--- config.mk ---
export PLATFORM = asap7
export DESIGN_NAME = alu_serial_seq
export DESIGN_NICKNAME = d
export VERILOG_FILES = /design/src/rtl/alu_serial_pkg.sv /design/src/rtl/alu_serial_bitcnt.sv /design/src/rtl/alu_serial_seq.sv
export SDC_FILE = /design/constraint.sdc
export NUM_CORES = 1
export LEC_CHECK = 0
export ABC_AREA = 1
export BUFFER_PORTS_ARGS = -buffer_cell BUFx2_ASAP7_75t_R
export CORE_MARGIN = 1.5
export CORE_UTILIZATION = 61
export CORNER = WC
export CTS_BUF_LIST = BUFx2_ASAP7_75t_R BUFx4_ASAP7_75t_R BUFx8_ASAP7_75t_R
export CTS_CLUSTER_DIAMETER = 10
export CTS_CLUSTER_SIZE = 10
export DETAILED_ROUTE_END_ITERATION = 7
export GPL_TIMING_DRIVEN = 0
export PLACE_DENSITY_LB_ADDON = 0.05
export SLEW_MARGIN = 20
export SYNTH_ARGS = -nofsm -noshare
export SYNTH_HDL_FRONTEND = slang
export SYNTH_HIERARCHICAL = 1
export SYNTH_MINIMUM_KEEP_SIZE = 0
export SYNTH_SLANG_ARGS = --single-unit
--- constraint.sdc ---
# times in ps, capacitances in fF
create_clock -name clk -period 1035 [get_ports clk]
set_input_delay 51.75 -clock clk [delete_from_list [all_inputs] [get_ports clk]]
set_output_delay 51.75 -clock clk [all_outputs]
set_load 2 [all_outputs]
--- src/rtl/alu_serial_pkg.sv ---
// Shared types and codes for the bit-serial ALU sequencer.
// Holds the FSM state type plus the slice MC and MUX code names.
package alu_serial_pkg;

    typedef enum logic [1:0] {
        IDLE = 2'd0,
        RUN  = 2'd1,
        DONE = 2'd2
    } state_t;

    localparam logic [1:0] MC_ARITH = 2'b00;
    localparam logic [1:0] MC_MODE1 = 2'b01;
    localparam logic [1:0] MC_MODE2 = 2'b10;
    localparam logic [1:0] MC_LOGIC = 2'b11;

    localparam logic [3:0] FN_0 = 4'h0;
    localparam logic [3:0] FN_1 = 4'h1;
    localparam logic [3:0] FN_2 = 4'h2;
    localparam logic [3:0] FN_3 = 4'h3;
    localparam logic [3:0] FN_4 = 4'h4;
    localparam logic [3:0] FN_5 = 4'h5;
    localparam logic [3:0] FN_6 = 4'h6;
    localparam logic [3:0] FN_7 = 4'h7;
    localparam logic [3:0] FN_8 = 4'h8;
    localparam logic [3:0] FN_9 = 4'h9;
    localparam logic [3:0] FN_A = 4'hA;
    localparam logic [3:0] FN_B = 4'hB;
    localparam logic [3:0] FN_C = 4'hC;
    localparam logic [3:0] FN_D = 4'hD;
    localparam logic [3:0] FN_E = 4'hE;
    // Full add in arithmetic mode.
    localparam logic [3:0] FN_F = 4'hF;

endpackage

--- src/rtl/alu_serial_bitcnt.sv ---
// Bit index counter for the serial sequencer.
// Ports: clk, rst_n, clr (to 0), en (+1), idx, last (idx == WIDTH-1).
module alu_serial_bitcnt #(
    parameter int WIDTH = 8,
    parameter int CW    = $clog2(WIDTH)
) (
    input  logic          clk,
    input  logic          rst_n,
    input  logic          clr,
    input  logic          en,
    output logic [CW-1:0] idx,
    output logic          last
);

    always_ff @(posedge clk or negedge rst_n) begin
        if (!rst_n) begin
            idx <= '0;
        end else if (clr) begin
            idx <= '0;
        end else if (en) begin
            idx <= idx + 1'b1;
        end
    end

    assign last = (idx == CW'(WIDTH - 1));

endmodule

--- src/rtl/alu_serial_seq.sv ---
// Bit-serial sequencer around a 1-bit ALU slice, LSB first.
// Ports: clk, rst_n, start, op_a, op_b, mc, mux, cin in; busy, done,
// result, cout, zero, ovf out; slice_a/b/cin/mc/mux to the slice and
// slice_out/slice_cout back from it. Define ALU_SERIAL_OVF_EN to get
// a real signed overflow flag on ovf; otherwise ovf is tied low.
module alu_serial_seq
    import alu_serial_pkg::*;
#(
    parameter int WIDTH = 8
) (
    input  logic             clk,
    input  logic             rst_n,
    input  logic             start,
    input  logic [WIDTH-1:0] op_a,
    input  logic [WIDTH-1:0] op_b,
    input  logic [1:0]       mc,
    input  logic [3:0]       mux,
    input  logic             cin,
    output logic             busy,
    output logic             done,
    output logic [WIDTH-1:0] result,
    output logic             cout,
    output logic             zero,
    output logic             ovf,
    output logic             slice_a,
    output logic             slice_b,
    output logic             slice_cin,
    output logic [1:0]       slice_mc,
    output logic [3:0]       slice_mux,
    input  logic             slice_out,
    input  logic             slice_cout
);

    localparam int CW = $clog2(WIDTH);

    state_t           state;
    state_t           state_nxt;
    logic [WIDTH-1:0] a_lat;
    logic [WIDTH-1:0] b_lat;
    logic [1:0]       mc_lat;
    logic [3:0]       mux_lat;
    logic             carry;
    logic [CW-1:0]    idx;
    logic             last;
    logic             accept;
    logic             running;
    logic [WIDTH-1:0] res_nxt;

    assign accept  = (state == IDLE) && start;
    assign running = (state == RUN);

    alu_serial_bitcnt #(
        .WIDTH (WIDTH),
        .CW    (CW)
    ) u_bitcnt (
        .clk   (clk),
        .rst_n (rst_n),
        .clr   (state == IDLE),
        .en    (running),
        .idx   (idx),
        .last  (last)
    );

    always_ff @(posedge clk or negedge rst_n) begin
        if (!rst_n) begin
            state <= IDLE;
        end else begin
            state <= state_nxt;
        end
    end

    always_comb begin
        state_nxt = state;
        unique case (state)
            IDLE:    if (start) state_nxt = RUN;
            RUN:     if (last) state_nxt = DONE;
            DONE:    state_nxt = IDLE;
            default: state_nxt = IDLE;
        endcase
    end

    always_comb begin
        busy      = running;
        done      = (state == DONE);
        slice_a   = 1'b0;
        slice_b   = 1'b0;
        slice_cin = 1'b0;
        slice_mc  = 2'b00;
        slice_mux = 4'h0;
        if (running) begin
            slice_a   = a_lat[idx];
            slice_b   = b_lat[idx];
            slice_cin = carry;
            slice_mc  = mc_lat;
            slice_mux = mux_lat;
        end
    end

    // Result with the current bit merged in; zero must see the final bit.
    always_comb begin
        res_nxt      = result;
        res_nxt[idx] = slice_out;
    end

    always_ff @(posedge clk or negedge rst_n) begin
        if (!rst_n) begin
            a_lat   <= '0;
            b_lat   <= '0;
            mc_lat  <= 2'b00;
            mux_lat <= 4'h0;
            carry   <= 1'b0;
            result  <= '0;
            cout    <= 1'b0;
            zero    <= 1'b0;
        end else if (accept) begin
            a_lat   <= op_a;
            b_lat   <= op_b;
            mc_lat  <= mc;
            mux_lat <= mux;
            carry   <= cin;
        end else if (running) begin
            result <= res_nxt;
            carry  <= slice_cout;
            if (last) begin
                cout <= slice_cout;
                zero <= (res_nxt == '0);
            end
        end
    end

`ifdef ALU_SERIAL_OVF_EN
    // Carry presented to the MSB is still in the carry flop on the
    // last bit, so it is used directly as c_msb.
    logic c_msb;
    logic ovf_q;

    assign c_msb = carry;

    always_ff @(posedge clk or negedge rst_n) begin
        if (!rst_n) begin
            ovf_q <= 1'b0;
        end else if (running && last) begin
            ovf_q <= c_msb ^ slice_cout;
        end
    end

    assign ovf = ovf_q;
`else
    assign ovf = 1'b0;
`endif

endmodule

; ---- Word level (Yosys, flattened, before mapping)
; Index checks and enable logic that the tools add are counted.
[word_totals]
word_cells = 47
register_bits = 38
out_inout_bits = 22
[op_classes]
magnitude_cmp = 2
reduce_logical = 9
n_eq_ne = 5
n_bitwise = 1
mux = 19
add_sub_neg = 1
[ops]
columns = operator, n
row1 = bitwise mux 8 bit, 1
row2 = logical NOT 8 bit, 1
row3 = two-way mux 1 bit, 8
row4 = binary-select mux 1 bit (select 3 bit), 2
row5 = two-way mux 2 bit, 3
row6 = two-way mux 3 bit, 2
row7 = < comparator 3 x 4 -> 1 bit (second input constant), 1
row8 = two-way mux 4 bit, 1
row9 = one-hot mux 2 bit (2 select lines), 1
row10 = AND reduction 2 bit, 2
row11 = nonzero test 2 bit, 2
row12 = adder 3 x 1 -> 3 bit (second input constant), 1
row13 = demux 1 bit (select 3 bit), 1
row14 = equality test 3 bit (second input constant), 1
row15 = >= comparator 3 x 1 -> 1 bit (second input constant), 1
row16 = AND reduction 3 bit, 1
row17 = equality test 2 x 1 -> 1 bit (second input constant), 1
row18 = equality test 2 bit (second input constant), 1
row19 = logical AND 1 bit, 2
row20 = logical NOT 2 bit, 1
row21 = != test 2 x 1 -> 1 bit (second input constant), 1
row22 = != test 2 bit (second input constant), 1
row23 = inverter 1 bit, 1

; ---- Depth between registers and ports, before layout
; Gate-level depths: netlist of run 1.
[logic_depth]
ltp_word = 6
depth_mapped = 9
ltp_nobuf = 8

; ---- By module
; The synthesis of run 1 kept the hierarchy.
[modules_own_cells]
columns = mod, cells_each, seq_area_each_um2, area_each_um2, n_inst
row1 = alu_serial_seq, 209, 13.268, 29.262, 1
row2 = alu_serial_bitcnt, 21, 1.137, 2.726, 1

; ---- Worst setup path before layout of run 1
; No wires, ideal clock.
[synth_timing]
path_type = flip-flop to output port
start = register u_bitcnt.idx[0]
end = output port slice_b
slack_ps = 651.3
n_path_buf = 2
t_arrival_ps = 332.0
required_time_ps = 983.2
path_stages_with_launch = 8
path_cell_list = DFFASRHQNx1 -> INVx4 -> BUFx12f -> BUFx6f -> NOR2x1 -> OA21x2 -> OA21x2 -> OA21x2
[synth_between]
elab_chain_cells = 3
[synth_rtl]
columns = element, line
row1 = "start, declared", alu_serial_bitcnt.sv:11  ; output logic [CW-1:0] idx,
row2 = "start signal, assigned", alu_serial_bitcnt.sv:21  ; idx <= idx + 1'b1;
row3 = binary-select mux 1 bit (select 3 bit), alu_serial_seq.sv:92  ; slice_b = b_lat[idx];
row4 = two-way mux 1 bit (implied by the code), alu_serial_seq.sv:92
row5 = two-way mux 1 bit, alu_serial_seq.sv:90  ; if (running) begin
row6 = "end, declared", alu_serial_seq.sv:26  ; output logic slice_b,
; Every way passes these cells. The select of a mux whose other input is x is not followed.

; ---- Worst setup path after layout of run 1
; Same ends and word-level chain as after synthesis.

==> tab_implementation.tex, run 1 <==
\begin{tabular}{lr}
\hline
Metric & Value \\
\hline
\multicolumn{2}{l}{\textbf{Timing}} \\
Max Fclk & 1.90 GHz \\
Ratio of final minimum period to clock period & 0.509 \\
Setup repair after global routing missed its margin & no \\
Final count of pins violating max slew & 0 \\
Transition time at the pin with the least slew margin & 83.0 ps \\
Fin. Hold Viols & 0 \\
Endpoints failing setup & 0 \\
Worst clock skew & 8.85 ps \\
Crit path time final & 527 ps \\
Final worst slack & 508 ps \\
Rel. slew slack & 0.741 \\
Final TNS setup & 0 ps \\
\multicolumn{2}{l}{\textbf{Route}} \\
Length of routed M3 wiring & 341 µm \\
DRT M2 WL & 214 µm \\
Detailed-routed wire length on M4 & 75 µm \\
DRC & 0 \\
Routed via count & 2,357 \\
TritonRoute pass-1 iters & 4 \\
Antenna violation net count after detailed routing & 0 \\
Average wire per standard cell & 1.65 µm \\
DR iter-0 viols & 26 \\
Post-detailed-routing wire length & 665 µm \\
Vias per Instance & 5.86 \\
\multicolumn{2}{l}{\textbf{Clocking}} \\
Clock sink count & 38 \\
CTS hold repair buffers & 23 \\
Post-CTS Repair Setup Buffers & 0 \\
Post-cts gate resize count & 0 \\
Clock root buffer & BUFx2 \\
Worst-path clk slew & 59 ps \\
TritonCTS clock tree & built \\
Maximum level of the CTS H-tree & 2 \\
Clk Latency, worst-skew pair & 80 ps \\
Number of clock buffers inserted by TritonCTS & 5 \\
Number of buffers on the longest clock path & 2 \\
\multicolumn{2}{l}{\textbf{Logic synthesis}} \\
Area share of xor/xnor cells in the synthesized design & 0 \\
Mean Syn Cell Area & 0.139 µm² \\
Number of synthesized register bits & 38 \\
Unique masters post-synth & 27 \\
Dominant combinational cell family by area after synthesis & simple AND/OR/NAND/NOR gates \\
Synthesized-area fraction occupied by ao, oa, aoi and oai cells & 0.210 \\
Sequential fraction of the synthesis area & 0.450 \\
Simple-Gate Fraction of Synth Area & 0.243 \\
Number of warnings issued by yosys & 33 \\
Adder and majority cell fraction of the synthesized area & 0 \\
Synthesized cell area & 32.0 µm² \\
Cells after Synth & 230 \\
\multicolumn{2}{l}{\textbf{Die}} \\
Starting Density & 0.634 \\
Die Ht & 10.2 µm \\
Standard-cell row count & 26 \\
Std-Cell Core Area & 50.4 µm² \\
Overall die width & 10.2 µm \\
Die area & 105 µm² \\
Number of placed I/O pins & 50 \\
\multicolumn{2}{l}{\textbf{Placement}} \\
Half-perimeter wire length after placement & 455 µm \\
IO buf count & 48 \\
Placer Congestion & 0.529 \\
Placement-stage worst setup slack & 611 ps \\
\multicolumn{2}{l}{\textbf{Critical path}} \\
Library cell appearing most often on the critical path & OA21x2 \\
Arrival time at the worst endpoint & 475 ps \\
Critical Path RT & 983 ps \\
Setup Crit Path Kind & flip-flop to output pin \\
Top fanout value on the critical path & 10 \\
Sequence of cells on the critical path & INVx4 -> BUFx12f -> INVx6 -> BUFx12f -> NOR2x1 -> OA21x2 -> OA21x2 -> OA21x2 -> BUFx2 \\
Critical-path top delay cell & DFFASRHQNx1 \\
Worst Setup Start Kind & flip-flop \\
Kind of capture point of the worst setup path & output pin \\
Crit-path max cell delay & 124 ps \\
\multicolumn{2}{l}{\textbf{Power and ir drop}} \\
Peak supply drop & 0.00135 V \\
Leakage power & 400 nW \\
Power density over the cells & 4940 nW/µm² \\
Final Total Pwr & 205 µW \\
\multicolumn{2}{l}{\textbf{Global routing}} \\
Global route total overflow & 0 \\
All-layer global routing usage & 0.0799 \\
Vias in the first global route & 2,197 \\
Global-route wire length before repair & 1.04 mm \\
Largest net degree at the start of global routing & 39 \\
\multicolumn{2}{l}{\textbf{Cells and area}} \\
Area Overhead vs Synth & 29.7\% \\
Most frequent cells in the layout & BUFx2, NOR2x1, DFFASRHQNx1, TIEHIx1, AO21x1 \\
Fillers & 230 \\
Most common library cell in the layout ignoring fill and taps & BUFx2 \\
Diodes inserted & 0 \\
Core utilization of the finished layout & 0.823 \\
Nets & 377 \\
Layout cell share with drive strength beyond 1 & 0.349 \\
\multicolumn{2}{l}{\textbf{Min path}} \\
Type of the tightest min-delay check & input port to flip-flop \\
\multicolumn{2}{l}{\textbf{Job}} \\
Number of max-cap violations & 0 \\
\multicolumn{2}{l}{\textbf{Run status}} \\
Outcome & finished, final reports clean \\
\hline
\end{tabular}
## registers in the layout, indices dropped and copies added, names as in the netlist
name          cells
a_lat             8
b_lat             8
result            8
mux_lat           4
u_bitcnt/idx      3
mc_lat            2
state             2
carry             1
cout              1
zero              1
## path summary, 6_finish.rpt
check | start | to | slack, ps | depth (start not counted)
max | u_bitcnt/idx[0] | slice_b | 508 | 9
min | mux[1] | mux_lat[1] | 17 | 3
max reg2reg | state[1] | u_bitcnt/idx[0] | 647 | 6
min reg2reg | result[1] | result[1] | 83 | 1
max in group asynchronous | rst_n | b_lat[0] | 933 | 5
min in group asynchronous | rst_n | zero | 25 | 4
## Yosys cell counts
| cell type | number | area, µm² |
|---|---|---|
| INVx2 | 4 | 0.233 |
| OAI21x1 | 15 | 1.75 |
| NOR2x2 | 4 | 0.583 |
| NAND2x1 | 8 | 0.700 |
| NAND3x1 | 3 | 0.481 |
| BUFx2 | 5 | 0.365 |
| AND2x2 | 2 | 0.175 |
| AO21x1 | 35 | 3.06 |
| AO32x1 | 1 | 0.117 |
| OA21x2 | 9 | 0.919 |
| BUFx3 | 5 | 0.437 |
| INVx6 | 1 | 0.117 |
| AOI21x1 | 5 | 0.583 |
| DFFASRHQNx1 | 38 | 14.4 |
| NAND2x2 | 1 | 0.146 |
| TIELOx1 | 1 | 0.0437 |
| INVx1 | 17 | 0.744 |
| BUFx6f | 1 | 0.146 |
| NOR2x1 | 56 | 4.90 |
| OAI22x1 | 2 | 0.292 |
| BUFx4f | 2 | 0.233 |
| INVx4 | 1 | 0.0875 |
| TIEHIx1 | 2 | 0.0875 |
| INVx3 | 1 | 0.0729 |
| BUFx12f | 2 | 0.525 |
| AND3x1 | 4 | 0.350 |
| OR3x1 | 5 | 0.437 |
## layout make-up
cell class              instances  area [µm²]  area share
repair buffers                 76        5.74       0.138
clock inverters                 1      0.0583     0.00141
flip-flops and latches         38        14.4       0.347
inverters                      24        1.25      0.0302
tie cells                      39        1.71      0.0411
clock buffers                   7       0.612      0.0148
plain buffers                  15        1.71      0.0411
multi-input cells             150        14.5       0.349
well taps                      52        1.52      0.0365
## where the power goes
part / total [mW] / leakage (nW) / switching, mW / internal (mW)
combinational: 0.116 / 303 / 0.0613 / 0.0544
clock: 0.0187 / 9.67 / 0.0114 / 0.00734
sequential: 0.0701 / 87.5 / 0.0143 / 0.0557
total: 0.205 / 400 / 0.0870 / 0.117
## logic make-up (layout without fill, tap and decap cells)
kind of cell	Yosys count	count (layout)
buffers and inverters	39	123
flip-flops	38	38
AND/OR/NAND/NOR	83	83
other	3	39
AO/OA/AOI/OAI	67	67
## critical path, delay by kind of cell (launching register included)
family	cells	cell delay [ps]
buffers and inverters	5	138
DFF	1	124
AOI/OAI and AO/OA	3	110
and+or+nand+nor	1	18
## through the flow
| stage | cell area [µm²] | cells | hold slack (ps) |
|---|---|---|---|
| floorplan | 33.6 | 266 | 23.5 |
| CTS | 40.9 | 397 | 14.6 |
| detailed placement | 38.6 | 366 | 85.7 |
| global route | 41.5 | 402 | 11.0 |
| global placement | 38.6 | 366 | 84.9 |
| finish | 41.5 | 402 | 17.2 |
## layer usage
metal	part of all wire	track usage
M2	0.32	0.160
M5	0.050	0.0260
M7	0	0
M3	0.51	0.171
M4	0.11	0.0307
M6	0	0
Power figures use the tool's default switching activity.
==> inputs of run 2 (changes only) <==
--- a/config.mk
+++ b/config.mk
@@ -8,7 +8,7 @@
 export ABC_AREA = 1
 export BUFFER_PORTS_ARGS = -buffer_cell BUFx2_ASAP7_75t_R
 export CORE_MARGIN = 1.5
-export CORE_UTILIZATION = 61
+export CORE_UTILIZATION = 57
 export CORNER = WC
 export CTS_BUF_LIST = BUFx2_ASAP7_75t_R BUFx4_ASAP7_75t_R BUFx8_ASAP7_75t_R
 export CTS_CLUSTER_DIAMETER = 10
==> constraint.sdc (replaced) <==
# times in ps, capacitances in fF
create_clock -name clk -period 495 [get_ports clk]
set_input_delay 24.75 -clock clk [delete_from_list [all_inputs] [get_ports clk]]
set_output_delay 24.75 -clock clk [all_outputs]
set_load 2 [all_outputs]
==> tab_implementation.tex, run 2 (synthesized netlist as in run 1, its figures left out) <==
\begin{tabular}{lr}
\hline
Metric & Value \\
\hline
\multicolumn{2}{l}{\textbf{Run status}} \\
Outcome & finished, final reports clean (unchanged) \\
\multicolumn{2}{l}{\textbf{Clocking}} \\
Maximum level of the CTS H-tree & 2 (unchanged) \\
Clk Latency, worst-skew pair & 78 ps (was 80 ps) \\
Clock root buffer & BUFx2 (unchanged) \\
Clock sink count & 38 (unchanged) \\
Number of clock buffers inserted by TritonCTS & 5 (unchanged) \\
TritonCTS clock tree & built (unchanged) \\
Number of buffers on the longest clock path & 2 (unchanged) \\
Worst-path clk slew & 53 ps (was 59 ps) \\
\multicolumn{2}{l}{\textbf{Timing}} \\
Ratio of final minimum period to clock period & 0.968 \\
Setup repair after global routing missed its margin & no (unchanged) \\
Max Fclk & 2.09 GHz \\
Crit path time final & 479 ps \\
Final TNS setup & 0 ps (unchanged) \\
Worst clock skew & 6.63 ps (was 8.85 ps) \\
Smallest hold slack & 4.47 ps (was 17.2 ps) \\
Endpoints failing setup & 0 (unchanged) \\
Rel. slew slack & 0.729 (was 0.741) \\
Final count of pins violating max slew & 0 (unchanged) \\
Fin. Hold Viols & 0 (unchanged) \\
Transition time at the pin with the least slew margin & 86.7 ps (was 83.0 ps) \\
\multicolumn{2}{l}{\textbf{Route}} \\
Length of routed M3 wiring & 328 µm (was 341 µm) \\
DRT M2 WL & 223 µm (was 214 µm) \\
Vias per Instance & 5.69 (was 5.86) \\
Routed via count & 2,464 (was 2,357) \\
Average wire per standard cell & 1.50 µm (was 1.65 µm) \\
Post-detailed-routing wire length & 650 µm (was 665 µm) \\
Detailed-routed wire length on M4 & 64 µm (was 75 µm) \\
Antenna violation net count after detailed routing & 0 (unchanged) \\
TritonRoute pass-1 iters & 2 (was 4) \\
Top Layer Used & M5 (unchanged) \\
DRC & 0 (unchanged) \\
DR iter-0 viols & 51 (was 26) \\
\multicolumn{2}{l}{\textbf{Cells and area}} \\
Diodes inserted & 0 (unchanged) \\
Biggest registers after layout & a\_lat (8), b\_lat (8), result (8) (unchanged) \\
Area Overhead vs Synth & 36.6\% (was 29.7\%) \\
Fillers & 267 (was 230) \\
Total area of sequential cells & 14.4 µm² (unchanged) \\
Total area of multi-input combinational cells & 14.5 µm² (unchanged) \\
Most frequent cells in the layout & BUFx2, NOR2x1, DFFASRHQNx1, TIEHIx1, AO21x1 (unchanged) \\
Nets & 406 (was 377) \\
Most common library cell in the layout ignoring fill and taps & BUFx2 (unchanged) \\
Core utilization of the finished layout & 0.804 (was 0.823) \\
Layout cell share with drive strength beyond 1 & 0.398 (was 0.349) \\
Finished Layout Cells & 433 (was 402) \\
\multicolumn{2}{l}{\textbf{Die}} \\
Die area & 110 µm² (was 105 µm²) \\
Std-Cell Core Area & 54.3 µm² (was 50.4 µm²) \\
Starting Density & 0.589 (was 0.634) \\
Number of placed I/O pins & 50 (unchanged) \\
Die Ht & 10.5 µm (was 10.2 µm) \\
Standard-cell row count & 27 (was 26) \\
Overall die width & 10.5 µm (was 10.2 µm) \\
\multicolumn{2}{l}{\textbf{Power and ir drop}} \\
Peak supply drop & 0.00248 V (was 0.00135 V) \\
Power density over the cells & 9880 nW/µm² (was 4940 nW/µm²) \\
Leakage power & 429 nW (was 400 nW) \\
\multicolumn{2}{l}{\textbf{Critical path}} \\
Top fanout value on the critical path & 10 (unchanged) \\
Worst-case register-to-register setup slack & 115 ps (was 647 ps) \\
Worst Setup Start Kind & flip-flop (unchanged) \\
Worst r2r dst & u\_bitcnt/idx[0] (unchanged) \\
Critical Path RT & 470 ps (was 983 ps) \\
Arrival time at the worst endpoint & 454 ps (was 475 ps) \\
Kind of capture point of the worst setup path & output pin (unchanged) \\
Setup Crit Path Kind & flip-flop to output pin (unchanged) \\
Depth of the worst register-to-register path & 6 (unchanged) \\
Startpoint of the worst register-to-register path & state[1] (unchanged) \\
Launching instance or port of the critical path & u\_bitcnt/idx[0] (unchanged) \\
\multicolumn{2}{l}{\textbf{Global routing}} \\
Global route total overflow & 0 (unchanged) \\
All-layer global routing usage & 0.0747 (was 0.0799) \\
Vias in the first global route & 2,356 (was 2,197) \\
Global-route wire length before repair & 1.07 mm (was 1.04 mm) \\
Largest net degree at the start of global routing & 39 (unchanged) \\
\multicolumn{2}{l}{\textbf{Placement}} \\
Dpl cells & 368 (was 366) \\
IO buf count & 48 (unchanged) \\
Placer Congestion & 0.549 (was 0.529) \\
Half-perimeter wire length after placement & 447 µm (was 455 µm) \\
\multicolumn{2}{l}{\textbf{Job}} \\
Number of max-cap violations & 0 (unchanged) \\
\multicolumn{2}{l}{\textbf{Min path}} \\
Type of the tightest min-delay check & input port to asynchronous set/reset pin (was input port to flip-flop) \\
\hline
\end{tabular}
==> run 2: worst max path at each step <==
| stage | to | slack (ps) | cells past startpoint |
|---|---|---|---|
| final | slice_b | 16 | 9 |
| after global routing | slice_b | 0.9 | 9 |
| after CTS | slice_a | 14 | 8 |
| after detailed placement | slice_b | 98 | 9 |
| after global placement | slice_b | 97 | 9 |
| after floorplan | u_bitcnt/idx[0] | 137 | 6 |
==> run 2: cell type report <==
class / count / share of cell area
plain buffers: 15 / 0.0397
clock buffers: 7 / 0.0140
clock inverters: 1 / 0.00133
inverters: 24 / 0.0287
multi-input cells: 150 / 0.332
flip-flops and latches: 38 / 0.330
well taps: 54 / 0.0360
tie cells: 39 / 0.0390
repair buffers: 105 / 0.180
==> run 2: metal layers <==
layer  track usage  up-vias
M6               0        0
M3           0.158      151
M1               -      987
M4          0.0296       39
M5          0.0268        0
M7               0        -
M2           0.150     1287
==> run 2: stage by stage <==
step	setup WS (ps)	area [µm²]	total power [mW]
2_1_floorplan	137	33.6	0.340
4_1_cts	13.9	43.0	0.429
6_report	15.8	43.7	0.432
3_5_place_dp	97.6	38.6	0.385
3_3_place_gp	97.5	38.6	0.383
5_1_grt	0.944	43.7	0.449
==> run 2: timing repair <==
item,4_1_cts,5_1_grt
setup endpoints to repair,1,8
endpoints found under the hold margin,62,10
hold buffers,49,2
resized for setup,0,1
cloned,0,0
setup buffers,1,3
==> run 2: worst max-delay path, cell delays in order (launching register included) <==
cell         delay (ps)
DFFASRHQNx1         113
INVx4                24
BUFx12f              33
INVx6                15
BUFx12f              29
NOR2x1               16
OA21x2               38
OA21x2               35
OA21x2               36
BUFx2                33
==> run 2: where the power goes <==
part | switching, mW | internal [mW] | leakage [nW]
Sequential | 0.0276 | 0.116 | 87.5
Combinational | 0.130 | 0.118 | 332
Clock | 0.0231 | 0.0153 | 9.67
==> inputs of run 3 (changes only) <==
--- a/config.mk
+++ b/config.mk
@@ -6,7 +6,7 @@
 export NUM_CORES = 1
 export LEC_CHECK = 0
 export ABC_AREA = 1
-export BUFFER_PORTS_ARGS = -buffer_cell BUFx2_ASAP7_75t_R
+export BUFFER_PORTS_ARGS = -buffer_cell BUFx3_ASAP7_75t_R
 export CORE_MARGIN = 1.5
 export CORE_UTILIZATION = 57
 export CORNER = WC
==> constraint.sdc (replaced) <==
# times in ps, capacitances in fF
create_clock -name clk -period 495 [get_ports clk]
set_input_delay 74.25 -clock clk [delete_from_list [all_inputs] [get_ports clk]]
set_output_delay 74.25 -clock clk [all_outputs]
set_load 2 [all_outputs]
==> tab_implementation.tex, run 3 (synthesized netlist as in run 1, its figures left out) <==
\begin{tabular}{lr}
\hline
Metric & Value \\
\hline
\multicolumn{2}{l}{\textbf{Run status}} \\
Outcome & complete, but fails checks (was finished, final reports clean) \\
Violations in the final reports & setup timing \\
\multicolumn{2}{l}{\textbf{Timing}} \\
Setup repair after global routing missed its margin & yes (was no) \\
Rel. slew slack & 0.468 (was 0.729) \\
Endpoints failing setup & 1 (was 0) \\
Crit path time final & 501 ps (was 479 ps) \\
Final worst slack & -6.09 ps (was 15.8 ps) \\
Fin. Hold Viols & 0 (unchanged) \\
Final count of pins violating max slew & 0 (unchanged) \\
Transition time at the pin with the least slew margin & 170 ps (was 86.7 ps) \\
Max Fclk & 2.00 GHz (was 2.09 GHz) \\
Worst clock skew & 7.14 ps (was 6.63 ps) \\
Ratio of final minimum period to clock period & 1.01 (was 0.968) \\
\multicolumn{2}{l}{\textbf{Die}} \\
Die Ht & 10.5 µm (unchanged) \\
Die area & 110 µm² (unchanged) \\
Number of placed I/O pins & 50 (unchanged) \\
Overall die width & 10.5 µm (unchanged) \\
Starting Density & 0.589 (unchanged) \\
Std-Cell Core Area & 54.3 µm² (unchanged) \\
Standard-cell row count & 27 (unchanged) \\
\multicolumn{2}{l}{\textbf{Critical path}} \\
Worst Setup Start Kind & flip-flop (unchanged) \\
Worst-case register-to-register setup slack & 102 ps (was 115 ps) \\
Critical-path top delay cell & DFFASRHQNx1 (unchanged) \\
Arrival time at the worst endpoint & 427 ps (was 454 ps) \\
Family with the most delay on the worst path & flip-flops (was buffers and inverters) \\
Sequence of cells on the critical path & INVx4 -> INVx8 -> BUFx12f -> NOR2x2 -> OA21x2 -> OA21x2 -> OA21x2 -> BUFx6f (was INVx4 -> BUFx12f -> INVx6 -> BUFx12f -> NOR2x1 -> OA21x2 -> OA21x2 -> OA21x2 -> BUFx2) \\
Kind of capture point of the worst setup path & output pin (unchanged) \\
Library cell appearing most often on the critical path & OA21x2 (unchanged) \\
CP bufs+invs & 4 (was 5) \\
Top fanout value on the critical path & 6 (was 10) \\
Setup Crit Path Kind & flip-flop to output pin (unchanged) \\
Crit-path max cell delay & 113 ps (about the same) \\
Critical Path RT & 421 ps (was 470 ps) \\
\multicolumn{2}{l}{\textbf{Clocking}} \\
TritonCTS clock tree & built (unchanged) \\
Clock sink count & 38 (unchanged) \\
CTS hold repair buffers & 0 (was 49) \\
Number of buffers on the longest clock path & 2 (unchanged) \\
Clock root buffer & BUFx2 (unchanged) \\
Clk Latency, worst-skew pair & 77 ps (was 78 ps) \\
Worst-path clk slew & 50 ps (was 53 ps) \\
Number of clock buffers inserted by TritonCTS & 5 (unchanged) \\
Maximum level of the CTS H-tree & 2 (unchanged) \\
\multicolumn{2}{l}{\textbf{Route}} \\
Average wire per standard cell & 1.54 µm (was 1.50 µm) \\
DRC & 0 (unchanged) \\
Antenna violation net count after detailed routing & 0 (unchanged) \\
Detailed-routed wire length on M4 & 56 µm (was 64 µm) \\
DR iter-0 viols & 23 (was 51) \\
TritonRoute pass-1 iters & 2 (unchanged) \\
Length of routed M3 wiring & 289 µm (was 328 µm) \\
DRT M2 WL & 213 µm (was 223 µm) \\
Post-detailed-routing wire length & 598 µm (was 650 µm) \\
Vias per Instance & 5.80 (was 5.69) \\
Routed via count & 2,257 (was 2,464) \\
\multicolumn{2}{l}{\textbf{Cells and area}} \\
Total non-filler cell area in the finished layout & 41.2 µm² (was 43.7 µm²) \\
Area Overhead vs Synth & 28.9\% (was 36.6\%) \\
Diodes inserted & 0 (unchanged) \\
Nets & 364 (was 406) \\
Finished Layout Cells & 389 (was 433) \\
Most frequent cells in the layout & NOR2x1, BUFx3, DFFASRHQNx1, TIEHIx1, AO21x1 (was BUFx2, NOR2x1, DFFASRHQNx1, TIEHIx1, AO21x1) \\
Layout cell share with drive strength beyond 1 & 0.322 (was 0.398) \\
Core utilization of the finished layout & 0.759 (was 0.804) \\
Most common library cell in the layout ignoring fill and taps & NOR2x1 (was BUFx2) \\
Biggest registers after layout & a\_lat (8), b\_lat (8), result (8) (unchanged) \\
\multicolumn{2}{l}{\textbf{Global routing}} \\
Layer carrying the most global-route usage & M2 (was M3) \\
M2 Use GR & 0.141 (was 0.150) \\
Global route total overflow & 0 (unchanged) \\
Vias in the first global route & 2,153 (was 2,356) \\
M3 routing resource usage after global routing & 0.134 (was 0.158) \\
Largest net degree at the start of global routing & 39 (unchanged) \\
M4 Resource Use GR & 0.0314 (was 0.0296) \\
Global-route wire length before repair & 988 µm (was 1.07 mm) \\
All-layer global routing usage & 0.0690 (was 0.0747) \\
\multicolumn{2}{l}{\textbf{Power and ir drop}} \\
Final Total Pwr & 444 µW (was 432 µW) \\
Sequential power share & 0.325 (was 0.334) \\
Combinational share of power & 0.597 (was 0.577) \\
Leakage power & 416 nW (was 429 nW) \\
Peak supply drop & 0.00247 V (was 0.00248 V) \\
Switch share & 0.409 (was 0.419) \\
Relative contribution of the clock network to total power & 0.077 (was 0.089) \\
Internal power of the cells & 262 µW (was 250 µW) \\
Power density over the cells & 10,800 nW/µm² (was 9880 nW/µm²) \\
Net switching component of the power & 181 µW (about the same) \\
\multicolumn{2}{l}{\textbf{Placement}} \\
Placed cell areas & 39.3 µm² (was 38.6 µm²) \\
Half-perimeter wire length after placement & 452 µm (was 447 µm) \\
IO buf count & 48 (unchanged) \\
Dpl cells & 368 (unchanged) \\
Placer Congestion & 0.552 (was 0.549) \\
\multicolumn{2}{l}{\textbf{Job}} \\
Number of max-cap violations & 0 (unchanged) \\
\multicolumn{2}{l}{\textbf{Min path}} \\
Type of the tightest min-delay check & input port to asynchronous set/reset pin (unchanged) \\
\hline
\end{tabular}
-- run 3: through the flow --
step / hold slack [ps] / worst slack [ps] / setup TNS (ps)
finish: 12.2 / -6.09 / -6.09
global route: 9.74 / -18.9 / -30.7
CTS: 14.3 / -16.9 / -17.1
detailed placement: 85.5 / 49.9 / 0
global placement: 85.1 / 51.3 / 0
floorplan: 46.0 / 88.8 / 0
-- run 3: per-layer routing --
metal	share of wire	up-vias
M6	0	0
M2	0.36	1203
M5	0.065	0
M1	-	901
M7	0	-
M4	0.094	36
M3	0.48	117
-- run 3: worst reg2reg max path, stage delays in order (launching register included) --
cell         delay, ps
DFFASRHQNx1        119
INVx4               39
INVx8               22
BUFx12f             30
BUFx2               38
OR3x1               49
OAI21x1             25
NOR2x1              22
NAND2x1             28
OAI21x1             16
-- run 3: layout make-up --
type / count / area [µm²]
fill: 296 / 13.1
buffer: 13 / 1.53
tap: 54 / 1.57
multi-input combinational: 150 / 14.6
inverter: 24 / 1.30
sequential: 38 / 14.4
timing repair buffer: 65 / 5.63
tie: 39 / 1.71
clock buffer: 6 / 0.539
-- run 3: power by group through the flow --
stage | sequential [mW] | combinational [mW] | clock [mW]
5_1_grt | 0.146 | 0.279 | 0.0368
3_3_place_gp | 0.148 | 0.244 | 0
2_1_floorplan | 0.144 | 0.196 | 0
6_report | 0.144 | 0.265 | 0.0344
3_5_place_dp | 0.148 | 0.246 | 0
4_1_cts | 0.145 | 0.261 | 0.0350
-- run 3: final timing paths --
| kind | from | end | cells past startpoint |
|---|---|---|---|
| setup / recovery | u_bitcnt/idx[0] | slice_b | 8 |
| hold / removal | rst_n | cout | 1 |
| setup reg to reg | u_bitcnt/idx[0] | zero | 9 |
| hold reg to reg | result[1] | result[1] | 1 |
| max in group asynchronous | rst_n | b_lat[2] | 1 |
| min in group clk | op_a[2] | a_lat[2] | 2 |
-- run 3: timing repair --
action / CTS / global route
cloned: 0 / 0
gates resized for setup: 7 / 1
setup buffers: 9 / 8
pin swaps: 2 / 0
setup endpoints to repair: 9 / 9
hold endpoints to repair: 0 / 0
